`config.mk`:
```
export PLATFORM = ihp-sg13g2
export DESIGN_NAME = ifetch_ctrl
export DESIGN_NICKNAME = d
export VERILOG_FILES = /design/src/rtl/cpu_pkg.sv /design/src/rtl/npc_calc.sv /design/src/rtl/ifetch_ctrl.sv
export SDC_FILE = /design/constraint.sdc
export NUM_CORES = 1
export LEC_CHECK = 0
export BUFFER_PORTS_ARGS = -buffer_cell sg13g2_buf_1
export CORE_UTILIZATION = 56
export CTS_CLUSTER_SIZE = 4
export DETAILED_ROUTE_END_ITERATION = 8
export GPL_TIMING_DRIVEN = 0
export HOLD_SLACK_MARGIN = 0.06
export PLACE_DENSITY = 0.83
export REMOVE_ABC_BUFFERS = 1
export SYNTH_ARGS = -nofsm -noshare
export SYNTH_HDL_FRONTEND = slang
export SYNTH_SLANG_ARGS = --single-unit
export TNS_END_PERCENT = 20
```
`constraint.sdc`:
```
create_clock -name clk -period 2.8 [get_ports clk]
set_input_delay 0.56 -clock clk [delete_from_list [all_inputs] [get_ports clk]]
set_output_delay 0.56 -clock clk [all_outputs]
set_load 0.005 [all_outputs]
```
`src/rtl/cpu_pkg.sv`:
```
// Shared definitions for the multicycle CPU front end.
//   - fstate_t : fetch sequencer states (FS_IDLE, FS_REQ, FS_DONE)
//   - PCSRC_*  : next-PC source selector codes driven by the control unit
//   - RESET_PC_DFLT : default PC after reset
package cpu_pkg;

    typedef enum logic [1:0] {
        FS_IDLE = 2'b00,
        FS_REQ  = 2'b01,
        FS_DONE = 2'b10
    } fstate_t;

    localparam logic [1:0] PCSRC_SEQ = 2'b00;
    localparam logic [1:0] PCSRC_BR  = 2'b01;
    localparam logic [1:0] PCSRC_J   = 2'b10;
    localparam logic [1:0] PCSRC_JR  = 2'b11;

    localparam logic [31:0] RESET_PC_DFLT = 32'h0040_0000;

endpackage

```
`src/rtl/npc_calc.sv`:
```
// Next-PC candidate generation (purely combinational).
// Ports:
//   pc        in  32  current PC
//   ir_field  in  26  low 26 bits of the instruction register; the branch
//                     offset lives in [15:0] and the jump index in [25:0]
//   jr_target in  32  register-sourced target for JR/JALR
//   pc_src    in  2   selector (PCSRC_* codes)
//   pc_plus4  out 32  pc + 4, wrapping at 2^32
//   npc       out 32  selected next PC
module npc_calc
    import cpu_pkg::*;
(
    input  logic [31:0] pc,
    input  logic [25:0] ir_field,
    input  logic [31:0] jr_target,
    input  logic [1:0]  pc_src,
    output logic [31:0] pc_plus4,
    output logic [31:0] npc
);

    logic [31:0] seq_s;
    logic [31:0] br_s;
    logic [31:0] jmp_s;

    // Candidate adders; the branch offset is a sign-extended word offset.
    always_comb begin
        seq_s = pc + 32'd4;
        br_s  = seq_s + {{14{ir_field[15]}}, ir_field[15:0], 2'b00};
        jmp_s = {seq_s[31:28], ir_field, 2'b00};
    end

    // Source select. JR targets pass through unchecked; alignment is
    // enforced when the fetch is started.
    always_comb begin
        npc = seq_s;
        case (pc_src)
            PCSRC_SEQ: npc = seq_s;
            PCSRC_BR:  npc = br_s;
            PCSRC_J:   npc = jmp_s;
            PCSRC_JR:  npc = jr_target;
            default:   npc = seq_s;
        endcase
    end

    assign pc_plus4 = seq_s;

endmodule

```
`src/rtl/ifetch_ctrl.sv`:
```
// Instruction-fetch sequencer: owns PC and IR, runs the req/ack fetch
// handshake with instruction memory and applies control-unit PC updates.
// Ports:
//   clk, rst                 clock, synchronous active-high reset
//   fetch_start              request a fetch at the current (or just-written) PC
//   fetch_done / fetch_err   one-cycle completion / error pulses
//   busy                     high in REQ and DONE
//   pc_wr, pc_src, jr_target PC update controls (honoured only in IDLE)
//   pc_out, pc_plus4, ir_out architectural PC, PC+4 and instruction register
//   imem_req, imem_addr      memory request and address (= pc_out)
//   imem_ack, imem_rdata     memory acknowledge and read data (same cycle)
module ifetch_ctrl #(
    parameter logic [31:0] RESET_PC = cpu_pkg::RESET_PC_DFLT,
    parameter int unsigned TIMEOUT  = 16
) (
    input  logic        clk,
    input  logic        rst,
    input  logic        fetch_start,
    output logic        fetch_done,
    output logic        fetch_err,
    output logic        busy,
    input  logic        pc_wr,
    input  logic [1:0]  pc_src,
    input  logic [31:0] jr_target,
    output logic [31:0] pc_out,
    output logic [31:0] pc_plus4,
    output logic [31:0] ir_out,
    output logic        imem_req,
    output logic [31:0] imem_addr,
    input  logic        imem_ack,
    input  logic [31:0] imem_rdata
);
    import cpu_pkg::*;

    // Last REQ cycle index before giving up on the memory.
    localparam logic [7:0] TMO_LAST = 8'(TIMEOUT - 1);

    fstate_t     state_r;
    logic [7:0]  cnt_r;
    logic [31:0] pc_r;
    logic [31:0] ir_r;
    logic        fetch_done_r;
    logic        fetch_err_r;
    logic        busy_r;
    logic        imem_req_r;

    logic [31:0] npc_s;
    logic [31:0] pc_plus4_s;
    logic [31:0] fetch_pc_s;

    npc_calc u_npc (
        .pc        (pc_r),
        .ir_field  (ir_r[25:0]),
        .jr_target (jr_target),
        .pc_src    (pc_src),
        .pc_plus4  (pc_plus4_s),
        .npc       (npc_s)
    );

    // PC that a fetch started this cycle will use: a simultaneous pc_wr
    // takes effect before the fetch, so its alignment is what matters.
    always_comb begin
        if (pc_wr) begin
            fetch_pc_s = npc_s;
        end else begin
            fetch_pc_s = pc_r;
        end
    end

    // Fetch FSM, wait counter, PC/IR and registered handshake outputs.
    always_ff @(posedge clk) begin
        if (rst) begin
            state_r      <= FS_IDLE;
            cnt_r        <= 8'd0;
            pc_r         <= RESET_PC;
            ir_r         <= 32'd0;
            fetch_done_r <= 1'b0;
            fetch_err_r  <= 1'b0;
            busy_r       <= 1'b0;
            imem_req_r   <= 1'b0;
        end else begin
            fetch_done_r <= 1'b0;
            fetch_err_r  <= 1'b0;
            case (state_r)
                FS_IDLE: begin
                    if (pc_wr) begin
                        pc_r <= npc_s;
                    end
                    if (fetch_start) begin
                        if (fetch_pc_s[1:0] != 2'b00) begin
                            fetch_err_r <= 1'b1;
                        end else begin
                            state_r    <= FS_REQ;
                            cnt_r      <= 8'd0;
                            imem_req_r <= 1'b1;
                            busy_r     <= 1'b1;
                        end
                    end
                end
                FS_REQ: begin
                    // An ack on the final allowed cycle still completes.
                    if (imem_ack) begin
                        ir_r         <= imem_rdata;
                        state_r      <= FS_DONE;
                        imem_req_r   <= 1'b0;
                        fetch_done_r <= 1'b1;
                    end else if (cnt_r == TMO_LAST) begin
                        state_r     <= FS_IDLE;
                        imem_req_r  <= 1'b0;
                        busy_r      <= 1'b0;
                        fetch_err_r <= 1'b1;
                    end else begin
                        cnt_r <= cnt_r + 8'd1;
                    end
                end
                FS_DONE: begin
                    state_r <= FS_IDLE;
                    busy_r  <= 1'b0;
                end
                default: begin
                    state_r    <= FS_IDLE;
                    imem_req_r <= 1'b0;
                    busy_r     <= 1'b0;
                end
            endcase
        end
    end

    assign fetch_done = fetch_done_r;
    assign fetch_err  = fetch_err_r;
    assign busy       = busy_r;
    assign imem_req   = imem_req_r;
    assign imem_addr  = pc_r;
    assign pc_out     = pc_r;
    assign pc_plus4   = pc_plus4_s;
    assign ir_out     = ir_r;

endmodule

```
`ihp-sg13g2_excerpts/config.mk`:
```
# Excerpt of ihp-sg13g2/config.mk
# A value set with ?= is a default, which the design's own settings replace.
export DONT_USE_CELLS += \
sg13g2_lgcp_1 \
sg13g2_sighold \
sg13g2_slgcp_1 \
sg13g2_dfrbp_2
export IO_PLACER_V ?= Metal2
export IO_PLACER_H ?= Metal3
export MIN_ROUTING_LAYER    ?= Metal2
export MAX_ROUTING_LAYER    ?= Metal5
```
`ihp-sg13g2_excerpts/tech.lef`:
```
# Excerpt of ihp-sg13g2/lef/sg13g2_tech.lef
LAYER Metal1
  TYPE ROUTING ;
  DIRECTION HORIZONTAL ;
  PITCH 0.42 ;
  WIDTH 0.16 ;
END Metal1
LAYER Metal2
  TYPE ROUTING ;
  DIRECTION VERTICAL ;
  PITCH 0.48 ;
  WIDTH 0.20 ;
END Metal2
LAYER Metal3
  TYPE ROUTING ;
  DIRECTION HORIZONTAL ;
  PITCH 0.42 ;
  WIDTH 0.20 ;
END Metal3
LAYER Metal4
  TYPE ROUTING ;
  DIRECTION VERTICAL ;
  PITCH 0.48 ;
  WIDTH 0.20 ;
END Metal4
LAYER Metal5
  TYPE ROUTING ;
  DIRECTION HORIZONTAL ;
  PITCH 0.42 ;
  WIDTH 0.20 ;
END Metal5
# Excerpt of ihp-sg13g2/lef/sg13g2_stdcell.lef
SITE CoreSite
  CLASS CORE ;
  SIZE 0.48 BY 3.78 ;
END CoreSite
```
`ihp-sg13g2_excerpts/setRC.tcl`:
```
# Excerpt of ihp-sg13g2/setRC.tcl
# kohm/um and pF/um, for estimates until the routed wires are extracted.
set_layer_rc -layer Metal2 -resistance 2.53519E-03 -capacitance 1.69121E-04
set_layer_rc -layer Metal3 -resistance 1.54329E-03 -capacitance 1.82832E-04
set_layer_rc -layer Metal4 -resistance 6.31424E-04 -capacitance 1.66454E-04
set_layer_rc -layer Metal5 -resistance 6.84051E-04 -capacitance 8.57431E-05
set_wire_rc -signal -resistance 2.07259E-03 -capacitance 1.73072E-04
set_wire_rc -clock -resistance 2.48603E-03 -capacitance 1.44812E-04
```
`ihp-sg13g2_excerpts/cells.lib`:
```
/* Parts of the Liberty data used for synthesis and timing (excerpt, values as in the source). It
   holds, for a selection of cell families, the type with the most total area after synthesis of the
   first run. It also covers part of the worst setup path after layout of the first run. Some of
   that path's arcs have their delay table, in full. Other cells, attributes and tables are omitted.
   */
/* ihp-sg13g2/lib/sg13g2_stdcell_typ_1p20V_25C.lib */
library (sg13g2_stdcell_typ_1p20V_25C) {
  delay_model : table_lookup;
  capacitive_load_unit (1,pf);
  leakage_power_unit : "1pW";
  time_unit : "1ns";
  voltage_unit : "1V";
  input_threshold_pct_fall : 50;
  input_threshold_pct_rise : 50;
  nom_temperature : 25;
  nom_voltage : 1.2;
  output_threshold_pct_fall : 50;
  output_threshold_pct_rise : 50;
  slew_lower_threshold_pct_fall : 20;
  slew_lower_threshold_pct_rise : 20;
  slew_upper_threshold_pct_fall : 80;
  slew_upper_threshold_pct_rise : 80;
  operating_conditions (sg13g2_stdcell_typ_1p20V_25C) {
    process : 1;
    temperature : 25;
    voltage : 1.2;
  }
  lu_table_template (TIMING_DELAY_7x7ds1) {
    variable_1 : input_net_transition;
    variable_2 : total_output_net_capacitance;
  }
  cell (sg13g2_a21oi_1) {
    area : 9.072;
    cell_leakage_power : 114.477;
    pin (Y) {
      direction : "output";
      function : "!((A1*A2)+B1)";
    }
    pin (A1) {
      direction : "input";
      capacitance : 0.00301392;
    }
    pin (A2) {
      direction : "input";
      capacitance : 0.00304949;
    }
    pin (B1) {
      direction : "input";
      capacitance : 0.00287829;
    }
  }
  cell (sg13g2_buf_2) {
    area : 9.072;
    pin (X) {
      direction : "output";
      function : "A";
      timing () {
        related_pin : "A";
        timing_sense : positive_unate;
        timing_type : combinational;
        cell_fall (TIMING_DELAY_7x7ds1) {
          index_1 ("0.0186, 0.0966, 0.174, 0.3294, 0.6408, 1.263, 2.5074");
          index_2 ("0.001, 0.0468, 0.078, 0.1296, 0.216, 0.36, 0.6");
          values ( \
            "0.0610477, 0.122568, 0.157706, 0.215185, 0.311077, 0.470558, 0.736255", \
            "0.0973287, 0.160149, 0.195372, 0.252816, 0.348678, 0.508213, 0.773823", \
            "0.121182, 0.185907, 0.221283, 0.278717, 0.374545, 0.533945, 0.799671", \
            "0.154834, 0.224317, 0.259635, 0.317004, 0.4127, 0.572011, 0.837483", \
            "0.200369, 0.278554, 0.314848, 0.371552, 0.466412, 0.625818, 0.890958", \
            "0.25536, 0.348347, 0.386094, 0.442896, 0.537948, 0.696205, 0.961124", \
            "0.323575, 0.436744, 0.478766, 0.539276, 0.635419, 0.794093, 1.05872" \
          );
        }
      }
    }
    pin (A) {
      direction : "input";
      capacitance : 0.00261926;
    }
  }
  cell (sg13g2_dfrbpq_1) {
    area : 48.9888;
    cell_leakage_power : 510.516;
    pin (Q) {
      direction : "output";
      function : "IQ";
    }
    pin (CLK) {
      direction : "input";
      capacitance : 0.00276968;
    }
    pin (D) {
      direction : "input";
      capacitance : 0.00141962;
    }
    pin (RESET_B) {
      direction : "input";
      capacitance : 0.00508666;
    }
    ff (IQ,IQN) {
      clear : "RESET_B'";
      clocked_on : "CLK";
      next_state : "D";
    }
  }
  cell (sg13g2_nand2_1) {
    area : 7.2576;
    cell_leakage_power : 81.2456;
    pin (Y) {
      direction : "output";
      function : "!(A*B)";
    }
    pin (A) {
      direction : "input";
      capacitance : 0.00288593;
    }
    pin (B) {
      direction : "input";
      capacitance : 0.00297812;
    }
  }
  cell (sg13g2_nand4_1) {
    area : 10.8864;
    pin (Y) {
      direction : "output";
      function : "!(A*B*C*D)";
      timing () {
        related_pin : "A";
        timing_sense : negative_unate;
        timing_type : combinational;
        cell_fall (TIMING_DELAY_7x7ds1) {
          index_1 ("0.0186, 0.0966, 0.174, 0.3294, 0.6408, 1.263, 2.5074");
          index_2 ("0.001, 0.0234, 0.039, 0.0648, 0.108, 0.18, 0.3");
          values ( \
            "0.0571422, 0.23621, 0.358715, 0.560983, 0.899797, 1.46363, 2.40448", \
            "0.0832838, 0.269501, 0.392465, 0.595222, 0.934148, 1.49842, 2.43911", \
            "0.101703, 0.302745, 0.426483, 0.629321, 0.968394, 1.53301, 2.47339", \
            "0.128065, 0.362824, 0.492718, 0.69756, 1.03638, 1.60097, 2.54196", \
            "0.166688, 0.458366, 0.607765, 0.829731, 1.17673, 1.74079, 2.68016", \
            "0.222943, 0.598115, 0.783269, 1.04512, 1.43144, 2.02012, 2.9652", \
            "0.306275, 0.798252, 1.03454, 1.36326, 1.83016, 2.50546, 3.51282" \
          );
        }
      }
    }
    pin (A) {
      direction : "input";
      capacitance : 0.00287103;
    }
    pin (B) {
      direction : "input";
      capacitance : 0.00301034;
    }
    pin (C) {
      direction : "input";
      capacitance : 0.00302907;
    }
    pin (D) {
      direction : "input";
      capacitance : 0.00299934;
    }
  }
}
```
=== The excerpt's cells in the synthesized netlist of the first run ===
{| class="wikitable"
|+ Instances and area
! library cell !! count !! total area (um2)
|-
| dfrbpq_1 || 78 || 3,821.1
|-
| nand2_1 || 165 || 1,197.5
|-
| a21oi_1 || 115 || 1,043.3
|-
| nand4_1 || 22 || 239.5
|-
| buf_2 || 6 || 54.4
|-
| other types (32) || 670 || 6,727.2
|-
| total || 1,056 || 13,083.1
|}

=== Cell delays on the worst setup path of the routed design of the first run ===
Loads are pin plus wire capacitance. Wire resistance can move a delay away from a plain table lookup.

* Kind: register -> register
* Launch clock arrival: 0.2983 ns

{| class="wikitable"
|+ Arc by arc
! library cell !! pins !! transitions !! input wire delay (ns) !! input transition (ns) !! load capacitance (pF) !! cell delay (ns)
|-
| dfrbpq_2 || CLK -> Q || rise -> rise || 0.0000 || 0.0281 || 0.0184 || 0.1992
|-
| buf_8 || A -> X || rise -> rise || 0.0002 || 0.0498 || 0.0481 || 0.0891
|-
| buf_8 || A -> X || rise -> rise || 0.0005 || 0.0371 || 0.0366 || 0.0786
|-
| nand4_1 || C -> Y || rise -> fall || 0.0003 || 0.0313 || 0.0048 || 0.1139
|-
| buf_4 || A -> X || fall -> fall || 0.0000 || 0.1020 || 0.0240 || 0.1177
|-
| nor4_2 || B -> Y || fall -> rise || 0.0004 || 0.0345 || 0.0211 || 0.2324
|-
| buf_2 || A -> X || rise -> rise || 0.0002 || 0.2301 || 0.0219 || 0.1641
|-
| and2_2 || B -> X || rise -> rise || 0.0004 || 0.0605 || 0.0245 || 0.1444
|-
| nand2_1 || B -> Y || rise -> fall || 0.0001 || 0.0658 || 0.0067 || 0.0756
|-
| xnor2_1 || A -> Y || fall -> fall || 0.0001 || 0.0588 || 0.0085 || 0.1219
|-
| nor3_2 || B -> Y || fall -> rise || 0.0001 || 0.0696 || 0.0147 || 0.1427
|-
| nand4_1 || A -> Y || rise -> fall || 0.0001 || 0.1256 || 0.0052 || 0.1260
|-
| buf_2 || A -> X || fall -> fall || 0.0000 || 0.1058 || 0.0163 || 0.1211
|-
| buf_2 || A -> X || fall -> fall || 0.0003 || 0.0391 || 0.0219 || 0.0986
|-
| a21oi_2 || A2 -> Y || fall -> rise || 0.0003 || 0.0457 || 0.0262 || 0.1355
|-
| buf_1 || A -> X || rise -> rise || 0.0001 || 0.1370 || 0.0045 || 0.1042
|-
| a21o_1 || B1 -> X || rise -> rise || 0.0000 || 0.0323 || 0.0148 || 0.0996
|-
| mux2_1 || S -> X || rise -> fall || 0.0002 || 0.0743 || 0.0090 || 0.1859
|-
| mux2_1 || S -> X || fall -> fall || 0.0002 || 0.0514 || 0.0035 || 0.1283
|-
| a221oi_1 || B1 -> Y || fall -> rise || 0.0000 || 0.0371 || 0.0038 || 0.1274
|}

* Data arrival time: 2.9082 ns
* Data required time: 2.9543 ns
* Setup slack: 0.0460 ns

==> impl_metrics.xml, run 1 <==
<?xml version="1.0" encoding="UTF-8"?>
<metrics>
  <group name="outcome">
    <metric name="status" unit="">complete, but fails checks</metric>
    <metric name="violations" unit="">fanout limit</metric>
  </group>
  <group name="final_layout">
    <metric name="area_growth" unit="%">23.3</metric>
    <metric name="final_design_utilization" unit="">0.701</metric>
    <metric name="post-route-cell-area" unit="sq um">16100</metric>
    <metric name="antenna_cells" unit="">0</metric>
    <metric name="drive_gt1_frac" unit="">0.0442</metric>
    <metric name="fill_cells" unit="">1186</metric>
    <metric name="seqCellArea" unit="sq um">3820</metric>
    <metric name="area_occupied_by_multi_input_gates" unit="sq um">7910</metric>
    <metric name="final_net_count" unit="">1450</metric>
  </group>
  <group name="logic_synthesis">
    <metric name="synth_flop_cell" unit="">sg13g2_dfrbpq_1</metric>
    <metric name="synth_largest_area_cell" unit="">sg13g2_dfrbpq_1</metric>
    <metric name="synth_largest_type_area_fraction" unit="">0.292</metric>
    <metric name="postSynthRegisterBits" unit="">78</metric>
    <metric name="synthesis.area" unit="sq um">13100</metric>
    <metric name="syn-mean-instance-area" unit="sq um">12.4</metric>
    <metric name="yosys-top-cells-count" unit="">165 x sg13g2_nand2_1, 127 x sg13g2_buf_1, 115 x sg13g2_a21oi_1, 78 x sg13g2_dfrbpq_1, 72 x sg13g2_nor2_1</metric>
    <metric name="sequential_element_share_of_the_synthesized_area" unit="">0.292</metric>
    <metric name="synth_cells" unit="">1056</metric>
    <metric name="ys_types" unit="">37</metric>
    <metric name="yosys_warnings" unit="">1</metric>
    <metric name="synthMostInstantiatedCell" unit="">sg13g2_nand2_1</metric>
    <metric name="synthTopCellsByArea" unit="">sg13g2_dfrbpq_1 29%, sg13g2_nand2_1 9.2%, sg13g2_a21oi_1 8.0%, sg13g2_buf_1 7.0%, sg13g2_o21ai_1 4.7%</metric>
  </group>
  <group name="floorplan">
    <metric name="total_i_o_pin_count" unit="">203</metric>
    <metric name="row_count" unit="">40</metric>
    <metric name="initial_core_util" unit="">0.569</metric>
    <metric name="design.die.area" unit="sq um">35300</metric>
    <metric name="width_of_the_die" unit="um">188</metric>
    <metric name="fp.dieH" unit="um">188</metric>
    <metric name="floorplan.core_area" unit="sq um">23000</metric>
    <metric name="well_tap_count" unit="">0</metric>
  </group>
  <group name="placement">
    <metric name="place_area" unit="sq um">14800</metric>
    <metric name="place.port_buffers" unit="">202</metric>
    <metric name="gp_congestion" unit="">0.582</metric>
    <metric name="post_detailed_placement_half_perimeter_wirelength" unit="um">29600</metric>
  </group>
  <group name="detailed_routing">
    <metric name="postRouteAntennaNets" unit="">0</metric>
    <metric name="routed.top_layer" unit="">Metal5</metric>
    <metric name="overall_routed_net_length" unit="um">38300</metric>
    <metric name="wire_per_inst" unit="um">27.8</metric>
    <metric name="viasPerCell" unit="">6.35</metric>
    <metric name="wl_metal3" unit="um">17000</metric>
    <metric name="drt_iter0_markers" unit="">933</metric>
    <metric name="remaining_drc_errors" unit="">0</metric>
    <metric name="drtPass1Iterations" unit="">5</metric>
    <metric name="wl_metal2" unit="um">17700</metric>
    <metric name="metal4WireLength" unit="um">3480</metric>
    <metric name="vias" unit="">8752</metric>
  </group>
  <group name="setup_path">
    <metric name="critical_path_buffers_and_inverters" unit="">7</metric>
    <metric name="criticalPathCategory" unit="">reg2reg</metric>
    <metric name="cp.arrival" unit="ps">2910</metric>
    <metric name="path_max_fanout" unit="">8</metric>
    <metric name="critical_path_top_delay_cell" unit="">sg13g2_nor4_2</metric>
    <metric name="worstPathCellList" unit="">buf_8, buf_8, nand4_1, buf_4, nor4_2, buf_2, and2_2, nand2_1, xnor2_1, nor3_2, nand4_1, buf_2, buf_2, a21oi_2, buf_1, a21o_1, mux2_1, mux2_1, a221oi_1</metric>
    <metric name="setup.worst_path.start_class" unit="">flip-flop</metric>
    <metric name="cpMostUsedCell" unit="">sg13g2_buf_2</metric>
    <metric name="critical-path-top-delay-family" unit="">simple AND/OR/NAND/NOR gates</metric>
    <metric name="worst-endpoint-required" unit="ps">2950</metric>
    <metric name="worst_setup_path_end_kind" unit="">flip-flop</metric>
    <metric name="cp_slowest_stage_delay" unit="ps">230</metric>
  </group>
  <group name="timing">
    <metric name="max_clock_freq" unit="MHz">363</metric>
    <metric name="fanout_violations" unit="">1</metric>
    <metric name="setup_viol" unit="">0</metric>
    <metric name="finalHoldWorstSlack" unit="ps">305</metric>
    <metric name="clock_skew" unit="ps">3.73</metric>
    <metric name="report.final.slew_viol_count" unit="">0</metric>
    <metric name="timing.max_slew.rel_slack" unit="">0.864</metric>
    <metric name="hold_violations" unit="">0</metric>
    <metric name="max_slew.worst_pin.slew" unit="ps">340</metric>
    <metric name="fin_crit" unit="ps">2750</metric>
    <metric name="fin_crit_sh" unit="">0.984</metric>
  </group>
  <group name="cts">
    <metric name="clk_transition_reported_paths" unit="ps">30</metric>
    <metric name="cts_sinks" unit="">78</metric>
    <metric name="clock_tree_from_tritoncts" unit="">done</metric>
    <metric name="htree_levels" unit="">4</metric>
    <metric name="clk_root_buffer_cell" unit="">sg13g2_buf_8</metric>
    <metric name="cts_inserted_buffers" unit="">17</metric>
    <metric name="cts.path.max_buffers" unit="">2</metric>
    <metric name="clk_latency" unit="ps">300</metric>
    <metric name="holdBufCountCts" unit="">0</metric>
  </group>
  <group name="global_routing">
    <metric name="total_global_routing_overflow" unit="">0</metric>
    <metric name="grt_first_pass_wirelength" unit="um">57600</metric>
    <metric name="grt_start_max_net_pins" unit="">17</metric>
    <metric name="grt_antenna_before_repair" unit="">0</metric>
    <metric name="global_route_usage_sum" unit="">0.141</metric>
    <metric name="first_global_vias" unit="">8257</metric>
  </group>
  <group name="power_and_ir_drop">
    <metric name="design_power_total" unit="mW">3.46</metric>
    <metric name="pwr_density_cell" unit="nW/um^2">215</metric>
    <metric name="ir_drop" unit="mV">6.79</metric>
    <metric name="power.leakage" unit="nW">506</metric>
  </group>
  <group name="worst_hold_path">
    <metric name="hp-class" unit="">reg2reg</metric>
  </group>
  <group name="run">
    <metric name="max_cap_violations" unit="">0</metric>
  </group>
</metrics>
-- tightest hold or removal path: cells and delay by family, from the launching register on --
kind / cells / cell delay [ps]
AO/OA/AOI/OAI: 1 / 50
flip-flops: 1 / 180
AND/OR/NAND/NOR: 1 / 40
-- sequential cells by signal, summed over array words and instances, names as in the netlist --
name / count
state_r: 2
imem_req: 1
fetch_err: 1
busy: 1
fetch_done: 1
ir_out: 32
cnt_r: 8
imem_addr: 32
-- layout by cell type (no fill, tap or decap), types with 9 or more instances in the layout --
cell and count:
sg13g2_a21o_1 11, sg13g2_a21oi_1 113, sg13g2_a221oi_1 24, sg13g2_a22oi_1 15
sg13g2_and2_1 30, sg13g2_and3_1 14, sg13g2_and4_1 10, sg13g2_buf_1 344
sg13g2_buf_16 16, sg13g2_buf_2 12, sg13g2_dfrbpq_1 77, sg13g2_inv_1 46
sg13g2_mux2_1 23, sg13g2_nand2_1 165, sg13g2_nand2b_1 16, sg13g2_nand3_1 46
sg13g2_nand4_1 22, sg13g2_nor2_1 72, sg13g2_nor3_1 35, sg13g2_nor4_1 16
sg13g2_o21ai_1 68, sg13g2_or2_1 11, sg13g2_or3_1 9, sg13g2_tiehi 78
sg13g2_xnor2_1 36, sg13g2_xor2_1 14
-- routing by layer --
metal / track usage / up-vias
Metal3: 0.222 / 569
Metal2: 0.347 / 3938
Metal4: 0.00880 / 19
Metal1: - / 4226
Metal5: 0 / -
-- layout make-up --
class	instances	area share
clock buffer	17	0.0464
tie	78	0.0351
multi-input combinational	790	0.490
timing repair buffer	368	0.175
clock inverter	2	0.000675
inverter	46	0.0160
sequential	78	0.237
-- what timing repair did --
action,in CTS,in global routing
pin swaps,11,21
resized for setup,9,26
cloned,0,0
endpoints found under the setup margin,31,25
setup buffers,17,37
-- final timing paths --
path | endpoint | from | cells after the start | slack (ps)
min | ir_out[26] | ir_out[26] | 2 | 300
max | imem_addr[18] | imem_addr[8] | 19 | 50
min reg2reg | ir_out[26] | ir_out[26] | 2 | 300
max reg2reg | imem_addr[18] | imem_addr[8] | 19 | 50
-- stage by stage --
step / instances / setup TNS, ps / setup WS, ps
2_1_floorplan: 992 / -75.5 / -49.8
3_3_place_gp: 1194 / -14120 / -1060
3_5_place_dp: 1306 / -10590 / -797
4_1_cts: 1342 / 0 / 5.44
5_1_grt: 1379 / -440 / -83.9
6_report: 1379 / 0 / 46.0
-- cells by family after synthesis --
| group | after synthesis | share of synthesized area |
|---|---|---|
| compound gates | 237 | 0.181 |
| xor+xnor | 50 | 0.0555 |
| buf+inv | 187 | 0.106 |
| simple gates | 475 | 0.319 |
| flops | 78 | 0.292 |
| mux | 28 | 0.0465 |
| other cells | 1 | 0.000555 |
-- power by group --
part / switching, mW / total (mW) / internal, mW
clock: 0.377 / 1.23 / 0.857
sequential: 0.0435 / 1.63 / 1.59
combinational: 0.373 / 0.597 / 0.223
Power figures use the tool's default switching activity.
==> run 2, diff against run 1 <==
CELL_PAD_IN_SITES_DETAIL_PLACEMENT = 1   (was unset)
CELL_PAD_IN_SITES_GLOBAL_PLACEMENT = 1   (was unset)
CORE_UTILIZATION = 42   (was 56)
PLACE_DENSITY = unset   (was 0.83)
PLACE_DENSITY_LB_ADDON = 0.1   (was unset)
==> run 2 against run 1 <==
  * The run still ends with fanout limit unresolved
  * Fmax is 0.65% higher
  * Global-route usage shrank 1.7 points
  * Clock-buffer cell count did not move
  * Hold slack got worse by 4.3 ps
  * Critical path depth fell by 7
  * Non-clock buffer count rose by 17
  * Sequential share of layout area down 0.22 points
  * Clock skew is 11 ps higher
  * Combinational power up 3%
  * Cell count rose by 1.2%
  * Sequential power about the same
  * Utilization shrank 17 points
==> impl_metrics.xml, run 2 (same netlist as run 1, synthesis figures left out) <==
<?xml version="1.0" encoding="UTF-8"?>
<metrics>
  <group name="setup_path">
    <metric name="reg2reg_to" unit="">imem_addr[20]</metric>
    <metric name="critical_path_top_delay_cell" unit="">sg13g2_and3_2</metric>
    <metric name="cpMostUsedCell" unit="">sg13g2_buf_2</metric>
    <metric name="rr_worst_depth" unit="">18</metric>
    <metric name="cp.arrival" unit="ps">2180</metric>
    <metric name="crit_reg_reg_startpoint" unit="">imem_addr[8]</metric>
    <metric name="worst_setup_path_end_kind" unit="">output port</metric>
    <metric name="setup.worst_path.start_class" unit="">flip-flop</metric>
    <metric name="worstPathCellList" unit="">buf_1, buf_4, and3_2, nand4_1, nor3_2, buf_2, nand4_1, buf_2, nor2_2, xor2_1, buf_2, buf_1</metric>
    <metric name="path_max_fanout" unit="">8</metric>
    <metric name="cp_slowest_stage_delay" unit="ps">210</metric>
    <metric name="critical-path-top-delay-family" unit="">buffers and inverters</metric>
    <metric name="criticalPathCategory" unit="">reg2out</metric>
    <metric name="reg2reg_setup_slack" unit="ps">70</metric>
    <metric name="critical_path_buffers_and_inverters" unit="">6</metric>
    <metric name="worst-endpoint-required" unit="ps">2240</metric>
  </group>
  <group name="power_and_ir_drop">
    <metric name="combPwrFrac" unit="">0.176</metric>
    <metric name="p_switching" unit="uW">838</metric>
    <metric name="power_switching_share" unit="">0.239</metric>
    <metric name="ir_drop" unit="mV">16.8</metric>
    <metric name="power.leakage" unit="nW">820</metric>
    <metric name="share_clk_of_total_power" unit="">0.360</metric>
    <metric name="share_seq_of_total_power" unit="">0.465</metric>
    <metric name="pwr_density_cell" unit="nW/um^2">216</metric>
    <metric name="cellInternalPower" unit="mW">2.67</metric>
  </group>
  <group name="cts">
    <metric name="clock_tree_from_tritoncts" unit="">done</metric>
    <metric name="clk_latency" unit="ps">310</metric>
    <metric name="cts_sinks" unit="">78</metric>
    <metric name="cts.path.max_buffers" unit="">2</metric>
    <metric name="clk_root_buffer_cell" unit="">sg13g2_buf_8</metric>
    <metric name="clk_transition_reported_paths" unit="ps">30</metric>
    <metric name="htree_levels" unit="">4</metric>
    <metric name="holdBufCountCts" unit="">0</metric>
    <metric name="cts_inserted_buffers" unit="">17</metric>
  </group>
  <group name="floorplan">
    <metric name="fp.dieH" unit="um">211</metric>
    <metric name="total_i_o_pin_count" unit="">203</metric>
    <metric name="row_count" unit="">46</metric>
    <metric name="initial_core_util" unit="">0.427</metric>
    <metric name="width_of_the_die" unit="um">211</metric>
    <metric name="floorplan.core_area" unit="sq um">30600</metric>
    <metric name="design.die.area" unit="sq um">44700</metric>
    <metric name="well_tap_count" unit="">0</metric>
  </group>
  <group name="timing">
    <metric name="fin_crit" unit="ps">2740</metric>
    <metric name="tns" unit="ps">0</metric>
    <metric name="fin_crit_sh" unit="">0.977</metric>
    <metric name="max_clock_freq" unit="MHz">365</metric>
    <metric name="report.final.slew_viol_count" unit="">0</metric>
    <metric name="fanout_violations" unit="">1</metric>
    <metric name="max_slew.worst_pin.slew" unit="ps">457</metric>
    <metric name="setup_viol" unit="">0</metric>
    <metric name="setup_repair_after_global_routing_missed_its_margin" unit="">yes</metric>
    <metric name="clock_skew" unit="ps">14.8</metric>
    <metric name="timing.max_slew.rel_slack" unit="">0.818</metric>
    <metric name="hold_violations" unit="">0</metric>
  </group>
  <group name="worst_hold_path">
    <metric name="min_path_cells" unit="">2</metric>
    <metric name="hold-path-endpoint" unit="">ir_out[30]</metric>
    <metric name="hp-class" unit="">reg2reg</metric>
    <metric name="min_from" unit="">ir_out[30]</metric>
  </group>
  <group name="global_routing">
    <metric name="grt_first_pass_wirelength" unit="um">62900</metric>
    <metric name="first_global_vias" unit="">8514</metric>
    <metric name="grt_start_max_net_pins" unit="">17</metric>
    <metric name="total_global_routing_overflow" unit="">0</metric>
    <metric name="global_route_usage_sum" unit="">0.124</metric>
    <metric name="grt_antenna_before_repair" unit="">0</metric>
  </group>
  <group name="detailed_routing">
    <metric name="overall_routed_net_length" unit="um">43200</metric>
    <metric name="postRouteAntennaNets" unit="">0</metric>
    <metric name="vias" unit="">8564</metric>
    <metric name="viasPerCell" unit="">6.13</metric>
    <metric name="drtPass1Iterations" unit="">5</metric>
    <metric name="drt_iter0_markers" unit="">540</metric>
    <metric name="remaining_drc_errors" unit="">0</metric>
    <metric name="wire_per_inst" unit="um">30.9</metric>
  </group>
  <group name="final_layout">
    <metric name="post-route-cell-area" unit="sq um">16300</metric>
    <metric name="antenna_cells" unit="">0</metric>
    <metric name="most-common-layout-cells" unit="">355 x sg13g2_buf_1, 165 x sg13g2_nand2_1, 112 x sg13g2_a21oi_1</metric>
    <metric name="final_net_count" unit="">1467</metric>
    <metric name="layout_commonest_cell" unit="">sg13g2_buf_1</metric>
    <metric name="drive_gt1_frac" unit="">0.0552</metric>
    <metric name="area_growth" unit="%">24.5</metric>
    <metric name="fill_cells" unit="">2354</metric>
  </group>
  <group name="placement">
    <metric name="place.port_buffers" unit="">202</metric>
    <metric name="post_detailed_placement_half_perimeter_wirelength" unit="um">33500</metric>
    <metric name="place_area" unit="sq um">14800</metric>
    <metric name="gp_congestion" unit="">0.558</metric>
  </group>
  <group name="run">
    <metric name="max_cap_violations" unit="">0</metric>
  </group>
  <group name="outcome">
    <metric name="status" unit="">complete, but fails checks</metric>
    <metric name="violations" unit="">fanout limit</metric>
  </group>
</metrics>
-- run 2: cell types whose count changed in the layout (fill, tap and decap cells not counted), sizes merged --
cell and delta:
buf +17
-- run 2: stage by stage --
| stage | power, mW | utilization | cells | setup WS, ps | hold WS (ps) |
|---|---|---|---|---|---|
| 3_3_place_gp | 2.18 | 0.456 | 1194 | -1380 | 286 |
| 5_1_grt | 3.65 | 0.532 | 1396 | -65.0 | 324 |
| 2_1_floorplan | 1.94 | - | 992 | -49.8 | 279 |
| 6_report | 3.51 | 0.532 | 1396 | 63.7 | 300 |
| 4_1_cts | 3.51 | 0.517 | 1354 | 0.401 | 306 |
| 3_5_place_dp | 2.24 | 0.483 | 1307 | -929 | 297 |
-- run 2: worst max path at each step --
stage                       startpoint       endpoint  slack, ps  depth (start not counted)
after floorplan           imem_addr[4]  imem_addr[18]        -50                         12
after global placement       pc_src[0]  imem_addr[30]      -1380                          7
after detailed placement  imem_addr[8]  imem_addr[28]       -930                         14
after CTS                 imem_addr[3]   pc_plus4[29]        0.4                         10
after global routing      imem_addr[3]   pc_plus4[29]        -70                         12
final                     imem_addr[3]   pc_plus4[29]         60                         12
-- run 2: metal layers --
layer / track usage / up-vias / wire length, um
Metal1: - / 4257 / -
Metal4: 0.000692 / 2 / 1270
Metal3: 0.205 / 209 / 20200
Metal2: 0.298 / 4096 / 21700
Metal5: 0 / - / 14
-- run 2: worst min-delay path: stages, from the launching register on --
cell             delay, ps
sg13g2_dfrbpq_1        180
sg13g2_nand2_1          40
sg13g2_a21oi_1          50
-- run 2: power by group through the flow --
stage                     clock network [mW]  logic [mW]  registers (mW)
after global placement                     0       0.491            1.69
after CTS                               1.28       0.600            1.63
after global routing                    1.33       0.682            1.64
final                                   1.26       0.616            1.63
after floorplan                            0       0.278            1.66
after detailed placement                   0       0.591            1.64
-- run 2: repair_timing --
item / 4_1_cts / 5_1_grt
hold endpoints to repair: 0 / 0
setup endpoints to repair: 34 / 24
resized for setup: 12 / 31
pin swaps: 14 / 32
setup buffers: 28 / 43
-- run 2: layout make-up --
type                    instances  area, sq um  area share
multi-input cells             790         7950       0.488
flip-flops and latches         78         3820       0.235
repair buffers                385         2940       0.180
clock buffers                  17          749      0.0460
tie cells                      78          566      0.0347
inverters                      46          258      0.0158
clock inverters                 2         10.9    0.000668
==> run 3, diff against run 2 <==
CELL_PAD_IN_SITES_DETAIL_PLACEMENT = 0   (was 1)
==> run 3 against run 2 <==
  * The flow still finishes with violations (fanout limit)
  * Sequential share of layout area increased by 0.12 points
  * Non-clock buffer count shrank 8
  * Critical endpoint unchanged
  * Critical path type unchanged
  * Hold slack got worse by 6.4 ps
  * Via count is 3.0% lower
  * Sequential power is essentially flat
  * Routed wire length shrank 7.6%
==> impl_metrics.xml, run 3 (same netlist as run 1, synthesis figures left out) <==
<?xml version="1.0" encoding="UTF-8"?>
<metrics>
  <group name="cts">
    <metric name="cts_inserted_buffers" unit="">17</metric>
    <metric name="clk_latency" unit="ps">300</metric>
    <metric name="cts_sinks" unit="">78</metric>
    <metric name="clk_root_buffer_cell" unit="">sg13g2_buf_8</metric>
    <metric name="clk_transition_reported_paths" unit="ps">30</metric>
    <metric name="clock_tree_from_tritoncts" unit="">done</metric>
    <metric name="htree_levels" unit="">4</metric>
    <metric name="cts.path.max_buffers" unit="">2</metric>
  </group>
  <group name="setup_path">
    <metric name="cp.arrival" unit="ps">2140</metric>
    <metric name="worst_setup_path_end_kind" unit="">output port</metric>
    <metric name="worst-endpoint-required" unit="ps">2240</metric>
    <metric name="path_max_fanout" unit="">8</metric>
    <metric name="criticalPathCategory" unit="">reg2out</metric>
    <metric name="setup.worst_path.start_class" unit="">flip-flop</metric>
  </group>
  <group name="timing">
    <metric name="hold_violations" unit="">0</metric>
    <metric name="setup_repair_after_global_routing_missed_its_margin" unit="">yes</metric>
    <metric name="fin_crit" unit="ps">2700</metric>
    <metric name="fin_crit_sh" unit="">0.963</metric>
    <metric name="finalHoldWorstSlack" unit="ps">294</metric>
    <metric name="setup_viol" unit="">0</metric>
    <metric name="max_slew.worst_pin.slew" unit="ps">443</metric>
    <metric name="max_clock_freq" unit="MHz">371</metric>
    <metric name="timing.max_slew.rel_slack" unit="">0.823</metric>
    <metric name="clock_skew" unit="ps">3.34</metric>
    <metric name="report.final.slew_viol_count" unit="">0</metric>
    <metric name="fanout_violations" unit="">1</metric>
  </group>
  <group name="outcome">
    <metric name="status" unit="">complete, but fails checks</metric>
    <metric name="violations" unit="">fanout limit</metric>
  </group>
  <group name="placement">
    <metric name="placedCellCount" unit="">1307</metric>
    <metric name="place.port_buffers" unit="">202</metric>
    <metric name="post_detailed_placement_half_perimeter_wirelength" unit="um">31500</metric>
    <metric name="gp_congestion" unit="">0.558</metric>
  </group>
  <group name="detailed_routing">
    <metric name="remaining_drc_errors" unit="">0</metric>
    <metric name="drtPass1Iterations" unit="">5</metric>
    <metric name="overall_routed_net_length" unit="um">39900</metric>
    <metric name="viasPerCell" unit="">5.98</metric>
    <metric name="postRouteAntennaNets" unit="">0</metric>
    <metric name="wl_metal3" unit="um">19300</metric>
    <metric name="drt_iter0_markers" unit="">557</metric>
    <metric name="vias" unit="">8304</metric>
    <metric name="metal4WireLength" unit="um">1490</metric>
    <metric name="wl_metal2" unit="um">19100</metric>
    <metric name="wire_per_inst" unit="um">28.8</metric>
  </group>
  <group name="floorplan">
    <metric name="design.die.area" unit="sq um">44700</metric>
    <metric name="well_tap_count" unit="">0</metric>
    <metric name="fp.dieH" unit="um">211</metric>
    <metric name="floorplan.core_area" unit="sq um">30600</metric>
    <metric name="row_count" unit="">46</metric>
    <metric name="total_i_o_pin_count" unit="">203</metric>
    <metric name="width_of_the_die" unit="um">211</metric>
    <metric name="initial_core_util" unit="">0.427</metric>
  </group>
  <group name="final_layout">
    <metric name="final_net_count" unit="">1459</metric>
    <metric name="finalNonFillerCells" unit="">1388</metric>
    <metric name="layout_commonest_cell" unit="">sg13g2_buf_1</metric>
    <metric name="drive_gt1_frac" unit="">0.0504</metric>
    <metric name="most-common-layout-cells" unit="">348 x sg13g2_buf_1, 165 x sg13g2_nand2_1, 113 x sg13g2_a21oi_1</metric>
    <metric name="area_growth" unit="%">23.9</metric>
    <metric name="antenna_cells" unit="">0</metric>
    <metric name="fill_cells" unit="">1942</metric>
  </group>
  <group name="global_routing">
    <metric name="grt_antenna_before_repair" unit="">0</metric>
    <metric name="grt_start_max_net_pins" unit="">17</metric>
    <metric name="first_global_vias" unit="">8061</metric>
    <metric name="global_route_usage_sum" unit="">0.117</metric>
    <metric name="total_global_routing_overflow" unit="">0</metric>
    <metric name="grt_first_pass_wirelength" unit="um">58800</metric>
  </group>
  <group name="run">
    <metric name="max_cap_violations" unit="">0</metric>
  </group>
  <group name="power_and_ir_drop">
    <metric name="pwr_density_cell" unit="nW/um^2">215</metric>
    <metric name="ir_drop" unit="mV">16.5</metric>
    <metric name="power.leakage" unit="nW">945</metric>
  </group>
  <group name="worst_hold_path">
    <metric name="hp-class" unit="">reg2reg</metric>
  </group>
</metrics>
## run 3: worst paths after layout
check | startpoint | end | slack, ps | depth (start not counted)
worst max-delay path | imem_addr[3] | pc_plus4[29] | 100 | 12
worst min-delay path | ir_out[28] | ir_out[28] | 290 | 2
worst max register to register | imem_addr[8] | imem_addr[29] | 170 | 19
worst min register to register | ir_out[28] | ir_out[28] | 290 | 2
## run 3: routing by layer
layer | vias up | GRT usage | part of all wire
Metal1 | 4247 | - | -
Metal2 | 3832 | 0.273 | 0.48
Metal3 | 225 | 0.200 | 0.48
Metal4 | 0 | 0 | 0.037
Metal5 | - | 0 | 0
## run 3: power by group
part / internal (mW) / total (mW) / switching, mW
Combinational: 0.229 / 0.604 / 0.375
Sequential: 1.59 / 1.63 / 0.0424
Clock: 0.857 / 1.26 / 0.400
## run 3: worst max-delay path, stage by stage (launching register included)
cell             delay [ps]
sg13g2_dfrbpq_1         170
sg13g2_buf_1            150
sg13g2_buf_8            130
sg13g2_and3_2           190
sg13g2_nand4_1          180
sg13g2_nor3_2           180
sg13g2_buf_8            140
sg13g2_nand4_1          110
sg13g2_buf_2            130
sg13g2_nor2_1           100
sg13g2_xor2_1           170
sg13g2_buf_2            120
sg13g2_buf_1             80
## run 3: per-stage QoR
step	worst slack, ps	setup TNS [ps]	total power [mW]	utilization	cell area (sq um)
finish	104	0	3.49	0.529	16200
global route	-54.7	-110	3.63	0.529	16200
CTS	4.77	0	3.49	0.517	15800
detailed placement	-876	-13420	2.22	0.483	14800
global placement	-1380	-22810	2.18	0.456	14000
floorplan	-49.8	-75.5	1.94	-	12500
## run 3: final cells by class
cell class / count / area, sq um / share of cell area
timing repair buffer: 377 / 2900 / 0.179
sequential: 78 / 3820 / 0.236
clock inverter: 2 / 10.9 / 0.000672
tie: 78 / 566 / 0.0349
inverter: 46 / 259 / 0.0160
clock buffer: 17 / 749 / 0.0462
multi-input combinational: 790 / 7900 / 0.488
## run 3: timing repair
action / CTS / global route
pin swaps: 15 / 20
endpoints found under the setup margin: 34 / 25
hold buffers: 0 / 0
setup buffers: 28 / 35
hold endpoints to repair: 0 / 0
gates resized for setup: 12 / 32
